<file path="config.mk">
export PLATFORM = asap7
export DESIGN_NAME = event_encoder
export DESIGN_NICKNAME = d
export VERILOG_FILES = /design/src/rtl/enc_pkg.sv /design/src/rtl/enc_prio_pick.sv /design/src/rtl/event_encoder.sv
export SDC_FILE = /design/constraint.sdc
export NUM_CORES = 1
export LEC_CHECK = 0
export BUFFER_PORTS_ARGS = -buffer_cell BUFx4_ASAP7_75t_R
export CAP_MARGIN = 20
export CORE_UTILIZATION = 50
export CORNER = TC
export CTS_CLUSTER_SIZE = 40
export DETAILED_ROUTE_END_ITERATION = 8
export GPL_TIMING_DRIVEN = 1
export PLACE_DENSITY = 0.71
export SLEW_MARGIN = 15
export SYNTH_ARGS = -nofsm -noshare
export SYNTH_HDL_FRONTEND = slang
export SYNTH_HIERARCHICAL = 1
export SYNTH_MINIMUM_KEEP_SIZE = 0
export SYNTH_SLANG_ARGS = --single-unit
</file>
<file path="constraint.sdc">
# times in ps, capacitances in fF
create_clock -name clk -period 795 [get_ports clk]
set_input_delay 0 -clock clk [delete_from_list [all_inputs] [get_ports clk]]
set_output_delay 0 -clock clk [all_outputs]
set_load 1 [all_outputs]
</file>
<file path="src/rtl/enc_pkg.sv">
// Shared definitions for the event encoder: FSM state type, default line
// count and a width helper that never returns zero.
package enc_pkg;

    typedef enum logic {
        IDLE    = 1'b0,
        PRESENT = 1'b1
    } state_e;

    localparam int ENC_N_DEFAULT = 8;

    // Index width for n lines, at least one bit even for degenerate n.
    function automatic int clog2_safe(input int n);
        int w;
        w = 1;
        while ((32'sd1 <<< w) < n) begin
            w = w + 1;
        end
        return w;
    endfunction

endpackage

</file>
<file path="src/rtl/enc_prio_pick.sv">
// Combinational priority picker. Scans vec_i starting at start_i with
// wraparound, upward or downward, and reports the first set bit as a binary
// index, a one-hot mask and an any flag. Tying start_i to N-1 with a
// downward scan gives plain highest-index-wins priority.
module enc_prio_pick
    import enc_pkg::*;
#(
    parameter int N      = ENC_N_DEFAULT,
    parameter int IDX_W  = clog2_safe(N),
    parameter bit UPWARD = 1'b1
) (
    input  logic [N-1:0]     vec_i,
    input  logic [IDX_W-1:0] start_i,
    output logic [IDX_W-1:0] idx_o,
    output logic [N-1:0]     onehot_o,
    output logic             any_o
);

    // Walk the rotated search order and keep the first hit.
    always_comb begin
        int  pos;
        logic found;
        pos      = 0;
        found    = 1'b0;
        idx_o    = '0;
        onehot_o = '0;
        for (int i = 0; i < N; i++) begin
            if (UPWARD) begin
                pos = (int'(start_i) + i) % N;
            end else begin
                pos = (int'(start_i) - i + N) % N;
            end
            if (!found && vec_i[pos]) begin
                found         = 1'b1;
                idx_o         = pos[IDX_W-1:0];
                onehot_o[pos] = 1'b1;
            end else begin
                found = found;
            end
        end
        any_o = found;
    end

endmodule

</file>
<file path="src/rtl/event_encoder.sv">
// Event encoder: captures N request lines into a sticky pending register
// and hands out one encoded index at a time over a valid/ready handshake.
// Build option: define ENC_ROUND_ROBIN_EN for round-robin selection starting
// after the last accepted index; otherwise the highest pending index wins.
module event_encoder
    import enc_pkg::*;
#(
    parameter int N    = ENC_N_DEFAULT,
    parameter int EDGE = 0
) (
    input  logic                      clk,
    input  logic                      rst_n,
    input  logic [N-1:0]              req,
    output logic [clog2_safe(N)-1:0]  out_idx,
    output logic                      out_valid,
    input  logic                      out_ready,
    output logic [N-1:0]              pending,
    output logic                      overflow
);

    localparam int IDX_W = clog2_safe(N);

    state_e           state_q;
    logic [N-1:0]     req_q;
    logic [N-1:0]     pending_q;
    logic [N-1:0]     pending_d;
    logic [IDX_W-1:0] out_idx_q;
    logic             out_valid_q;
    logic             overflow_q;
    logic             overflow_d;

    logic [N-1:0]     cap_s;
    logic [N-1:0]     take_s;
    logic             handshake_s;
    logic             load_s;
    logic [IDX_W-1:0] pick_start_s;
    logic [IDX_W-1:0] pick_idx_s;
    logic [N-1:0]     pick_onehot_s;
    logic             pick_any_s;

    assign handshake_s = out_valid_q & out_ready;

`ifdef ENC_ROUND_ROBIN_EN
    logic [IDX_W-1:0] rr_ptr_q;
    logic [IDX_W-1:0] rr_base_s;

    // Search begins just past the most recently accepted index; on an
    // accepting cycle that is the index leaving the output right now.
    always_comb begin
        rr_base_s = handshake_s ? out_idx_q : rr_ptr_q;
        if (rr_base_s == IDX_W'(N - 1)) begin
            pick_start_s = '0;
        end else begin
            pick_start_s = rr_base_s + IDX_W'(1);
        end
    end

    // Remember the last accepted index; reset points just before index 0.
    always_ff @(posedge clk or negedge rst_n) begin
        if (!rst_n) begin
            rr_ptr_q <= IDX_W'(N - 1);
        end else if (handshake_s) begin
            rr_ptr_q <= out_idx_q;
        end else begin
            rr_ptr_q <= rr_ptr_q;
        end
    end

    enc_prio_pick #(
        .N      (N),
        .IDX_W  (IDX_W),
        .UPWARD (1'b1)
    ) u_pick (
        .vec_i    (pending_q),
        .start_i  (pick_start_s),
        .idx_o    (pick_idx_s),
        .onehot_o (pick_onehot_s),
        .any_o    (pick_any_s)
    );
`else
    assign pick_start_s = IDX_W'(N - 1);

    enc_prio_pick #(
        .N      (N),
        .IDX_W  (IDX_W),
        .UPWARD (1'b0)
    ) u_pick (
        .vec_i    (pending_q),
        .start_i  (pick_start_s),
        .idx_o    (pick_idx_s),
        .onehot_o (pick_onehot_s),
        .any_o    (pick_any_s)
    );
`endif

    // Capture, take and overflow: only registered pending is eligible for
    // selection, and a same-cycle capture keeps a taken bit pending.
    always_comb begin
        if (EDGE != 0) begin
            cap_s = req & ~req_q;
        end else begin
            cap_s = req;
        end
        if (state_q == IDLE) begin
            load_s = pick_any_s;
        end else begin
            load_s = pick_any_s & handshake_s;
        end
        if (load_s) begin
            take_s = pick_onehot_s;
        end else begin
            take_s = '0;
        end
        pending_d  = (pending_q & ~take_s) | cap_s;
        overflow_d = |(cap_s & pending_q & ~take_s);
    end

    // Pending/overflow registers and the IDLE/PRESENT output FSM.
    always_ff @(posedge clk or negedge rst_n) begin
        if (!rst_n) begin
            state_q     <= IDLE;
            req_q       <= '0;
            pending_q   <= '0;
            out_idx_q   <= '0;
            out_valid_q <= 1'b0;
            overflow_q  <= 1'b0;
        end else begin
            req_q      <= req;
            pending_q  <= pending_d;
            overflow_q <= overflow_d;
            case (state_q)
                IDLE: begin
                    if (pick_any_s) begin
                        out_idx_q   <= pick_idx_s;
                        out_valid_q <= 1'b1;
                        state_q     <= PRESENT;
                    end else begin
                        out_valid_q <= 1'b0;
                        state_q     <= IDLE;
                    end
                end
                PRESENT: begin
                    if (handshake_s) begin
                        if (pick_any_s) begin
                            out_idx_q   <= pick_idx_s;
                            out_valid_q <= 1'b1;
                            state_q     <= PRESENT;
                        end else begin
                            out_valid_q <= 1'b0;
                            state_q     <= IDLE;
                        end
                    end else begin
                        out_valid_q <= 1'b1;
                        state_q     <= PRESENT;
                    end
                end
                default: begin
                    out_valid_q <= 1'b0;
                    state_q     <= IDLE;
                end
            endcase
        end
    end

    assign out_idx   = out_idx_q;
    assign out_valid = out_valid_q;
    assign pending   = pending_q;
    assign overflow  = overflow_q;

endmodule

</file>
* Yosys cells after proc, flatten, opt, wreduce, memory -nomap -nowiden
Index checks and enable logic that the tools add are counted.
Storage, ports and cells: flip-flop bits (word level) 13, input port bits 11, output and inout port bits 13, logic and storage cells 60
Operators by class: equality and inequality tests 1, multiplexer cells 32, bitwise operators 8, reduce and logical (&&, ||, !) cells 15
Operator list (number):
- two-way mux 3 bit | 11
- AND 8 bit | 3
- two-way mux 8 bit | 2
- two-way mux 1 bit | 12
- NOT 8 bit | 1
- OR 8 bit | 1
- OR reduction 8 bit | 1
- logical AND 1 bit | 7
- zero test 1 bit | 7
- two-way mux 7 bit | 1
- two-way mux 6 bit | 1
- case mux 3 bit (2 select lines) | 1
- two-way mux 5 bit | 1
- two-way mux 4 bit | 1
- AND 1 bit | 2
- two-way mux 2 bit | 1
- inequality test 2 x 1 -> 1 bit (second input constant) | 1
- case mux 1 bit (2 select lines) | 1
- NOT 1 bit | 1

* Logic depth before layout (Yosys ltp)
Gate-level depths: netlist of run 1.
word-level depth 28, depth in mapped cells 14

* Hierarchy
Netlist of run 1, hierarchy kept.
Modules (own cells, without submodules):
- enc_prio_pick | times used 1, cells an instance 203, area each 21.054 um2, sequential area each 0.000 um2
- event_encoder | times used 1, cells an instance 59, area each 8.675 um2, sequential area each 4.928 um2

* Least setup slack after synthesis of run 1
Ideal clock, no wire load.
kind register -> register, from reg pending_q[6] (netlist: pending[6]), to reg overflow_q (netlist: overflow), setup time 8.5 ps, arrival time 423.1 ps, data required time 786.5 ps, slack 363.4 ps, cell stages (with the launch flop) 13, period minus slack after synthesis 431.6 ps, path through DFFASRHQNx1 INVx1 AND2x4 AO21x2 AOI221x1 AND4x2 AND4x2 AND3x4 AO21x2 AO221x2 AOI21x1 AO22x1 OR4x1
RTL lines:
- start: declaration | RTL line event_encoder.sv:25 | logic [N-1:0] pending_q;
- start signal: assignment | RTL line event_encoder.sv:129 | pending_q <= pending_d;
- logical AND 1 bit (*) | RTL line enc_prio_pick.sv:33 | if (!found && vec_i[pos]) begin
- two-way mux 1 bit (*) | RTL line enc_prio_pick.sv:33
- zero test 1 bit | RTL line enc_prio_pick.sv:33
- logical AND 1 bit | RTL line enc_prio_pick.sv:33
- two-way mux 1 bit (*) | RTL line enc_prio_pick.sv:33
- zero test 1 bit | RTL line enc_prio_pick.sv:33
- logical AND 1 bit | RTL line enc_prio_pick.sv:33
- two-way mux 1 bit (*) | RTL line enc_prio_pick.sv:33
- (+10 left out)
- logical AND 1 bit (*) | RTL line enc_prio_pick.sv:33
- two-way mux 1 bit (*) | RTL line enc_prio_pick.sv:33
- via pick_onehot_s[0] | RTL line event_encoder.sv:38 | logic [N-1:0] pick_onehot_s;
- two-way mux 8 bit (*) | RTL line event_encoder.sv:109 | if (load_s) begin
- NOT 8 bit (*) | RTL line event_encoder.sv:115 | overflow_d = |(cap_s & pending_q & ~take_s);
- AND 8 bit (*) | RTL line event_encoder.sv:115
- OR reduction 8 bit (*) | RTL line event_encoder.sv:115
- via overflow_d | RTL line event_encoder.sv:30 | logic overflow_d;
- end signal: assignment | RTL line event_encoder.sv:130 | overflow_q <= overflow_d;
- end: declaration | RTL line event_encoder.sv:29 | logic overflow_q;
Mark *: on every way through the listed nets, which the timed path passes. The rest lies on a longest branch. A chain may end at the register's enable or synchronous reset.

* Final worst setup path of run 1
from reg pending_q[6] (netlist: pending[6]), to reg overflow_q (netlist: overflow)
On the way: word-level cells in the longest chain between the ends 26
Ends and longest elaborated chain:
- logical AND 1 bit (*) | RTL line enc_prio_pick.sv:33
- two-way mux 1 bit (*) | RTL line enc_prio_pick.sv:33
- zero test 1 bit | RTL line enc_prio_pick.sv:33
- logical AND 1 bit | RTL line enc_prio_pick.sv:33
- two-way mux 1 bit (*) | RTL line enc_prio_pick.sv:33
- zero test 1 bit | RTL line enc_prio_pick.sv:33
- logical AND 1 bit | RTL line enc_prio_pick.sv:33
- two-way mux 1 bit (*) | RTL line enc_prio_pick.sv:33
- (+12 left out)
- via pick_any_s | RTL line event_encoder.sv:39 | logic pick_any_s;
- AND 1 bit | RTL line event_encoder.sv:107 | load_s = pick_any_s & handshake_s;
- two-way mux 1 bit (*) | RTL line event_encoder.sv:104 | if (state_q == IDLE) begin
- two-way mux 8 bit (*) | RTL line event_encoder.sv:109
- NOT 8 bit (*) | RTL line event_encoder.sv:115
- AND 8 bit (*) | RTL line event_encoder.sv:115
- OR reduction 8 bit (*) | RTL line event_encoder.sv:115
- via overflow_d | RTL line event_encoder.sv:30
Marked as above.

==> metrics.csv, run 1 <==
stage;metric;value;unit
layout;final_cells;362;
floorplan;coreArea;58.0;sq um
sta;finalSetupTns;0;ps
logic_synthesis;synth_area_leader_cell;DFFASRHQNx1;
power_and_ir_drop;leakagePower;28.7;nW
global_routing;grt_pass1_vias;2489;
global_routing;grt_pass1_wl;1240;microns
floorplan;rows;28;
critical_path;critPathKind;reg2reg;
layout;final_util;0.593;
logic_synthesis;synth_top_area_frac;0.166;
power_and_ir_drop;worst_ir_drop_vdd;513;uV
routing;num_vias;2934;
critical_path;required;824;ps
sta;fin_skew;2.97;ps
clock_tree;post_cts_resize_count;0;
logic_synthesis;synth_flop_cell;DFFASRHQNx1;
logic_synthesis;synthArstFlopShare;1.00;
layout;layout_common_cells;AND2x2 (29), INVx1 (23), AO21x1 (23), BUFx4 (23), BUFx2 (21);
outcome;outcome;finished clean;
placed_design;dp_hpwl;549;microns
routing;drc_errors;0;
placed_design;gp_congestion;0.560;
clock_tree;clk_pin_slew;25;ps
floorplan;start_util;0.513;
routing;wl_per_cell;2.14;microns
power_and_ir_drop;p_per_area;2070;nW/um^2
clock_tree;cts_tree;built;
sta;fin_crit;480;ps
floorplan;fp.dieArea;94.3;sq um
run;maxCapViolCount;0;
layout;syn_to_final_growth;15.6;%
critical_path;cp-start-kind;flip-flop;
clock_tree;clk_path_buf_depth;2;
clock_tree;cts-root-buf;BUFx2;
logic_synthesis;synthTopCellsByArea;DFFASRHQNx1 (17%), AND2x2 (8.5%), AO21x1 (6.8%);
floorplan;die_h;9.71;microns
critical_path;rr_worst_depth;12;
logic_synthesis;synth.avg_cell_area;0.113;sq um
routing;drtPass1Iterations;4;
logic_synthesis;synth_seq_cells;13;
logic_synthesis;ys_seq_area_frac;0.166;
sta;hold_viol;0;
global_routing;grt_max_degree;43;
logic_synthesis;ys_types;35;
floorplan;io_pins;24;
placed_design;dp_cells;341;
global_routing;overflow;0;
routing;final_antenna_net_count;0;
critical_path;crit_fanout;14;
clock_tree;htreeDepth;1;
routing;via_per_inst;8.10;
placed_design;port_buffers;23;
sta;hold_ws;1.33;ps
layout;final_common_cell;AND2x2;
layout;n_antenna_cell;0;
layout;final_nets;318;
floorplan;die_w;9.71;microns
worst_hold_path;min_path_type;in2reg;
logic_synthesis;yosysWarnings;33;
routing;routed_wirelength;776;microns
logic_synthesis;netlist_area;29.7;sq um
critical_path;crit_path_end_kind;flip-flop;
sta;post-route-period-util;0.604;
clock_tree;clk_latency;43;ps
sta;max_freq;2080;MHz
global_routing;grt_use_total;0.0986;
sta;finalSetupViolCount;0;
worst_hold_path;min_delay_path_depth;4;
sta;slew_violations;0;
layout;drive_above_1_share;0.389;
clock_tree;clkSinkCount;13;
sta;worst_slew_pin_slew;87.7;ps
logic_synthesis;netlist_instances;262;
sta;slew_headroom;0.726;
sta;rsz0062_at_grt;no;
routing;drt_iter0_drc;104;
critical_path;crit_arrival;509;ps
clock_tree;post-cts-setup-buffers;0;
clock_tree;numCtsBuffers;3;
final cells by class:
| type | count | area [sq um] |
|---|---|---|
| Sequential cell | 13 | 4.93 |
| Tap cell | 56 | 1.63 |
| Clock buffer | 4 | 0.292 |
| Tie cell | 19 | 0.831 |
| Timing Repair Buffer | 40 | 3.59 |
| Inverter | 23 | 1.01 |
| Fill cell | 330 | 23.6 |
| Multi-Input combinational cell | 207 | 22.1 |
cells in the mapped netlist, types with 6 or more instances:
cell type	count
OR4x1	6
NAND2x1	14
NOR2x1	7
OA21x2	12
AND2x2	29
OR2x2	11
AO32x1	13
AO22x1	7
DFFASRHQNx1	13
AO221x1	11
OR3x1	11
BUFx2	15
AOI221x1	7
AO21x1	23
AND3x1	14
AND4x1	6
INVx1	23
OA211x2	12
worst max-delay path, stage by stage, from the launching register on:
cell and delay (ps):
DFFASRHQNx1 57, INVx1 26, AND2x4 28, AO21x2 34, AOI221x1 45, AND4x2 64, AND4x2 47, INVx1 11
OR3x1 29, OA21x2 41, NAND2x1 25, AO33x2 33, OR4x1 17
report_power, final:
group | internal (mW) | leakage (nW) | switching, mW
Clock | 0.00511 | 0.273 | 0.00659
Combinational | 0.0192 | 25.8 | 0.0213
Sequential | 0.0184 | 2.59 | 0.000777
worst paths after layout:
check                                       start                     end  slack (ps)
setup reg to reg             pending[6]$_DFF_PN0_      overflow$_DFF_PN0_         315
hold reg to reg            out_idx[0]$_DFFE_PN0P_  out_idx[0]$_DFFE_PN0P_          72
max in group asynchronous                   rst_n      overflow$_DFF_PN0_         766
min in group asynchronous                   rst_n  out_idx[0]$_DFFE_PN0P_           9
hold / removal                          out_ready     out_valid$_DFF_PN0_           1
setup / recovery             pending[6]$_DFF_PN0_      overflow$_DFF_PN0_         315
flip-flops by register name, summed over array words and instances (netlist names):
signal     flops
out_idx        3
overflow       1
pending        8
out_valid      1
logic make-up after synthesis:
kind of cell | share of synthesized area
other cells | 0.00147
flops | 0.166
simple gates | 0.326
buf+inv | 0.0893
compound gates | 0.418
repair_timing:
item,4_1_cts,5_1_grt
setup endpoints to repair,0,0
hold endpoints to repair,22,2
hold buffers,15,2
layer usage:
metal | track usage | up-vias | wire length [microns]
M7 | 0 | - | 0
M6 | 0 | 0 | 0
M5 | 0.0237 | 0 | 27
M4 | 0.0181 | 30 | 93
M3 | 0.204 | 288 | 383
M2 | 0.228 | 1546 | 271
M1 | - | 1070 | -
per-stage QoR:
step / power (mW) / instance area (sq um) / setup WS, ps
3_5_place_dp: 0.0567 / 32.8 / 324
6_report: 0.0713 / 34.4 / 315
3_3_place_gp: 0.0567 / 32.8 / 326
5_1_grt: 0.0737 / 34.4 / 301
4_1_cts: 0.0694 / 34.2 / 322
2_1_floorplan: 0.0524 / 30.5 / 363
Power figures use the tool's default switching activity.
==> run 2: changes to the inputs <==
==> constraint.sdc (replaced) <==
# times in ps, capacitances in fF
create_clock -name clk -period 495 [get_ports clk]
set_input_delay 0 -clock clk [delete_from_list [all_inputs] [get_ports clk]]
set_output_delay 0 -clock clk [all_outputs]
set_load 1 [all_outputs]
==> run 2 against run 1 <==
Via count shrank 1.4%. Register-to-register slack worse by 270 ps. Largest cell class unchanged. Clock-buffer cell count stayed put. Critical endpoint unchanged. Non-clock buffer count grew 6.
==> metrics.csv, run 2 (same netlist as run 1, synthesis figures left out) <==
stage;metric;value;unit
critical_path;critical-path-top-delay-family;simple AND/OR/NAND/NOR gates;
power_and_ir_drop;leakagePower;29.7;nW
run;maxCapViolCount;0;
critical_path;crit_path_end_kind;flip-flop;
global_routing;grt_pass1_vias;2494;
floorplan;start_util;0.513;
worst_hold_path;min-delay-start;req[3];
clock_tree;numCtsBuffers;3;
clock_tree;post_cts_resize_count;0;
power_and_ir_drop;internal-power;0.0760;mW
layout;largest_reg_flops;8;
critical_path;required;536;ps
outcome;outcome;finished clean;
layout;layout_common_cells;AND2x2 (29), INVx1 (23), AO21x1 (23), BUFx4 (23), BUFx2 (22);
sta;finalSetupTns;0;ps
clock_tree;htreeDepth;1;
routing;drtPass1Iterations;4;
power_and_ir_drop;p_comb_frac;0.539;
critical_path;crit_fanout;11;
power_and_ir_drop;worst_ir_drop_vdd;802;uV
worst_hold_path;min_path_type;in2reg;
routing;final_antenna_net_count;0;
global_routing;grt_max_degree;43;
clock_tree;clk_latency;43;ps
worst_hold_path;min_delay_path_depth;3;
global_routing;grt_pass1_wl;1210;microns
sta;max_freq;2230;MHz
routing;drt_iter0_drc;94;
critical_path;critPathKind;reg2reg;
power_and_ir_drop;clockPowerShare;0.210;
clock_tree;clk_path_buf_depth;2;
global_routing;overflow;0;
floorplan;io_pins;24;
global_routing;grt_use_total;0.0975;
layout;drive_above_1_share;0.401;
routing;drc_errors;0;
layout;syn_to_final_growth;17.8;%
floorplan;fp.dieArea;94.3;sq um
critical_path;crit_buf_inv;1;
sta;worst_slew_pin_slew;73.5;ps
routing;routed_wirelength;767;microns
sta;slew_violations;0;
critical_path;max_stage_delay;66;ps
power_and_ir_drop;p_seq_frac;0.251;
sta;fin_skew;2.95;ps
routing;wl_per_cell;2.08;microns
power_and_ir_drop;finalPower;0.123;mW
critical_path;reg2reg_from;pending[5]$_DFF_PN0_;
clock_tree;cts_tree;built;
routing;via_per_inst;7.86;
floorplan;coreArea;58.0;sq um
critical_path;rr_worst_depth;12;
critical_path;rrSetupSlack;47;ps
critical_path;path_cells;INVx1, NAND2x1, OA211x2, OR2x2, AND3x1, AND4x2, AND3x4, AO21x2, AO221x2, AOI21x1, AO22x1, OR4x1;
critical_path;cp-start-kind;flip-flop;
sta;finalSetupViolCount;0;
layout;final_nets;324;
sta;fin_crit;448;ps
clock_tree;clk_pin_slew;27;ps
worst_hold_path;holdPathEnd;pending[3]$_DFF_PN0_;
critical_path;critPathSlowestCell;DFFASRHQNx1;
power_and_ir_drop;p_per_area;3510;nW/um^2
sta;hold_viol;0;
clock_tree;cts-root-buf;BUFx2;
floorplan;die_w;9.71;microns
layout;n_antenna_cell;0;
placed_design;port_buffers;23;
placed_design;gp_congestion;0.558;
layout;final_common_cell;AND2x2;
power_and_ir_drop;p_sw_frac;0.381;
sta;slew_headroom;0.770;
critical_path;timing.rr.end;overflow$_DFF_PN0_;
floorplan;die_h;9.71;microns
power_and_ir_drop;switchingPower;0.0468;mW
sta;post-route-period-util;0.906;
clock_tree;clkSinkCount;13;
critical_path;crit_arrival;489;ps
placed_design;dp_hpwl;558;microns
sta;rsz0062_at_grt;no;
floorplan;rows;28;
routing;num_vias;2892;
run 2: cell types whose count changed in the layout (fill, tap and decap cells not counted):
| cell | delta |
|---|---|
| BUFx3 | +4 |
| BUFx2 | +1 |
| BUFx10 | +1 |
run 2: worst max path at each step:
stage                         startpoint            endpoint  slack, ps  cells past startpoint
CTS                 pending[5]$_DFF_PN0_  overflow$_DFF_PN0_         53                     12
floorplan           pending[6]$_DFF_PN0_  overflow$_DFF_PN0_         63                     12
global route        pending[5]$_DFF_PN0_  overflow$_DFF_PN0_         32                     12
detailed placement  pending[5]$_DFF_PN0_  overflow$_DFF_PN0_         55                     12
finish              pending[5]$_DFF_PN0_  overflow$_DFF_PN0_         47                     12
global placement    pending[5]$_DFF_PN0_  overflow$_DFF_PN0_         59                     12
run 2: cell type report:
type	count	area, sq um
timing repair buffer	46	4.08
tap	56	1.63
multi-input combinational	207	22.1
clock buffer	4	0.423
sequential	13	4.93
fill	356	23.0
tie	19	0.831
inverter	23	1.01
run 2: layer usage:
metal,track usage,wire length (microns)
M2,0.218,270
M3,0.205,386
M4,0.0274,89
M5,0.0180,20
M6,0,0
M7,0,0
run 2: power groups by stage:
stage	Clock, mW	Combinational (mW)	Sequential [mW]
finish	0.0258	0.0662	0.0308
CTS	0.0262	0.0631	0.0308
detailed placement	0	0.0605	0.0317
global route	0.0273	0.0688	0.0309
floorplan	0	0.0525	0.0316
global placement	0	0.0604	0.0317
run 2: repair_timing:
action | 4_1_cts | 5_1_grt
endpoints found under the setup margin | 0 | 0
setup buffers | 0 | 0
hold endpoints to repair | 22 | 0
hold buffers | 19 | 0
run 2: worst register-to-register path: cells and delay by family, from the launching register on:
kind,cells,stage delay [ps]
AOI/OAI and AO/OA,5,137
and+or+nand+nor,6,221
buffers and inverters,1,22
DFF,1,66
run 2: per-stage QoR:
stage | setup WS [ps] | util | instances | hold slack, ps | area, sq um
final | 46.8 | 0.604 | 368 | 0.883 | 35.0
after global placement | 58.6 | 0.573 | 345 | 5.63 | 33.2
after global routing | 31.7 | 0.604 | 368 | 0.222 | 35.0
after detailed placement | 55.2 | 0.573 | 345 | 5.65 | 33.2
after CTS | 52.8 | 0.604 | 368 | 0.797 | 35.0
after floorplan | 63.4 | - | 280 | -21.2 | 30.5
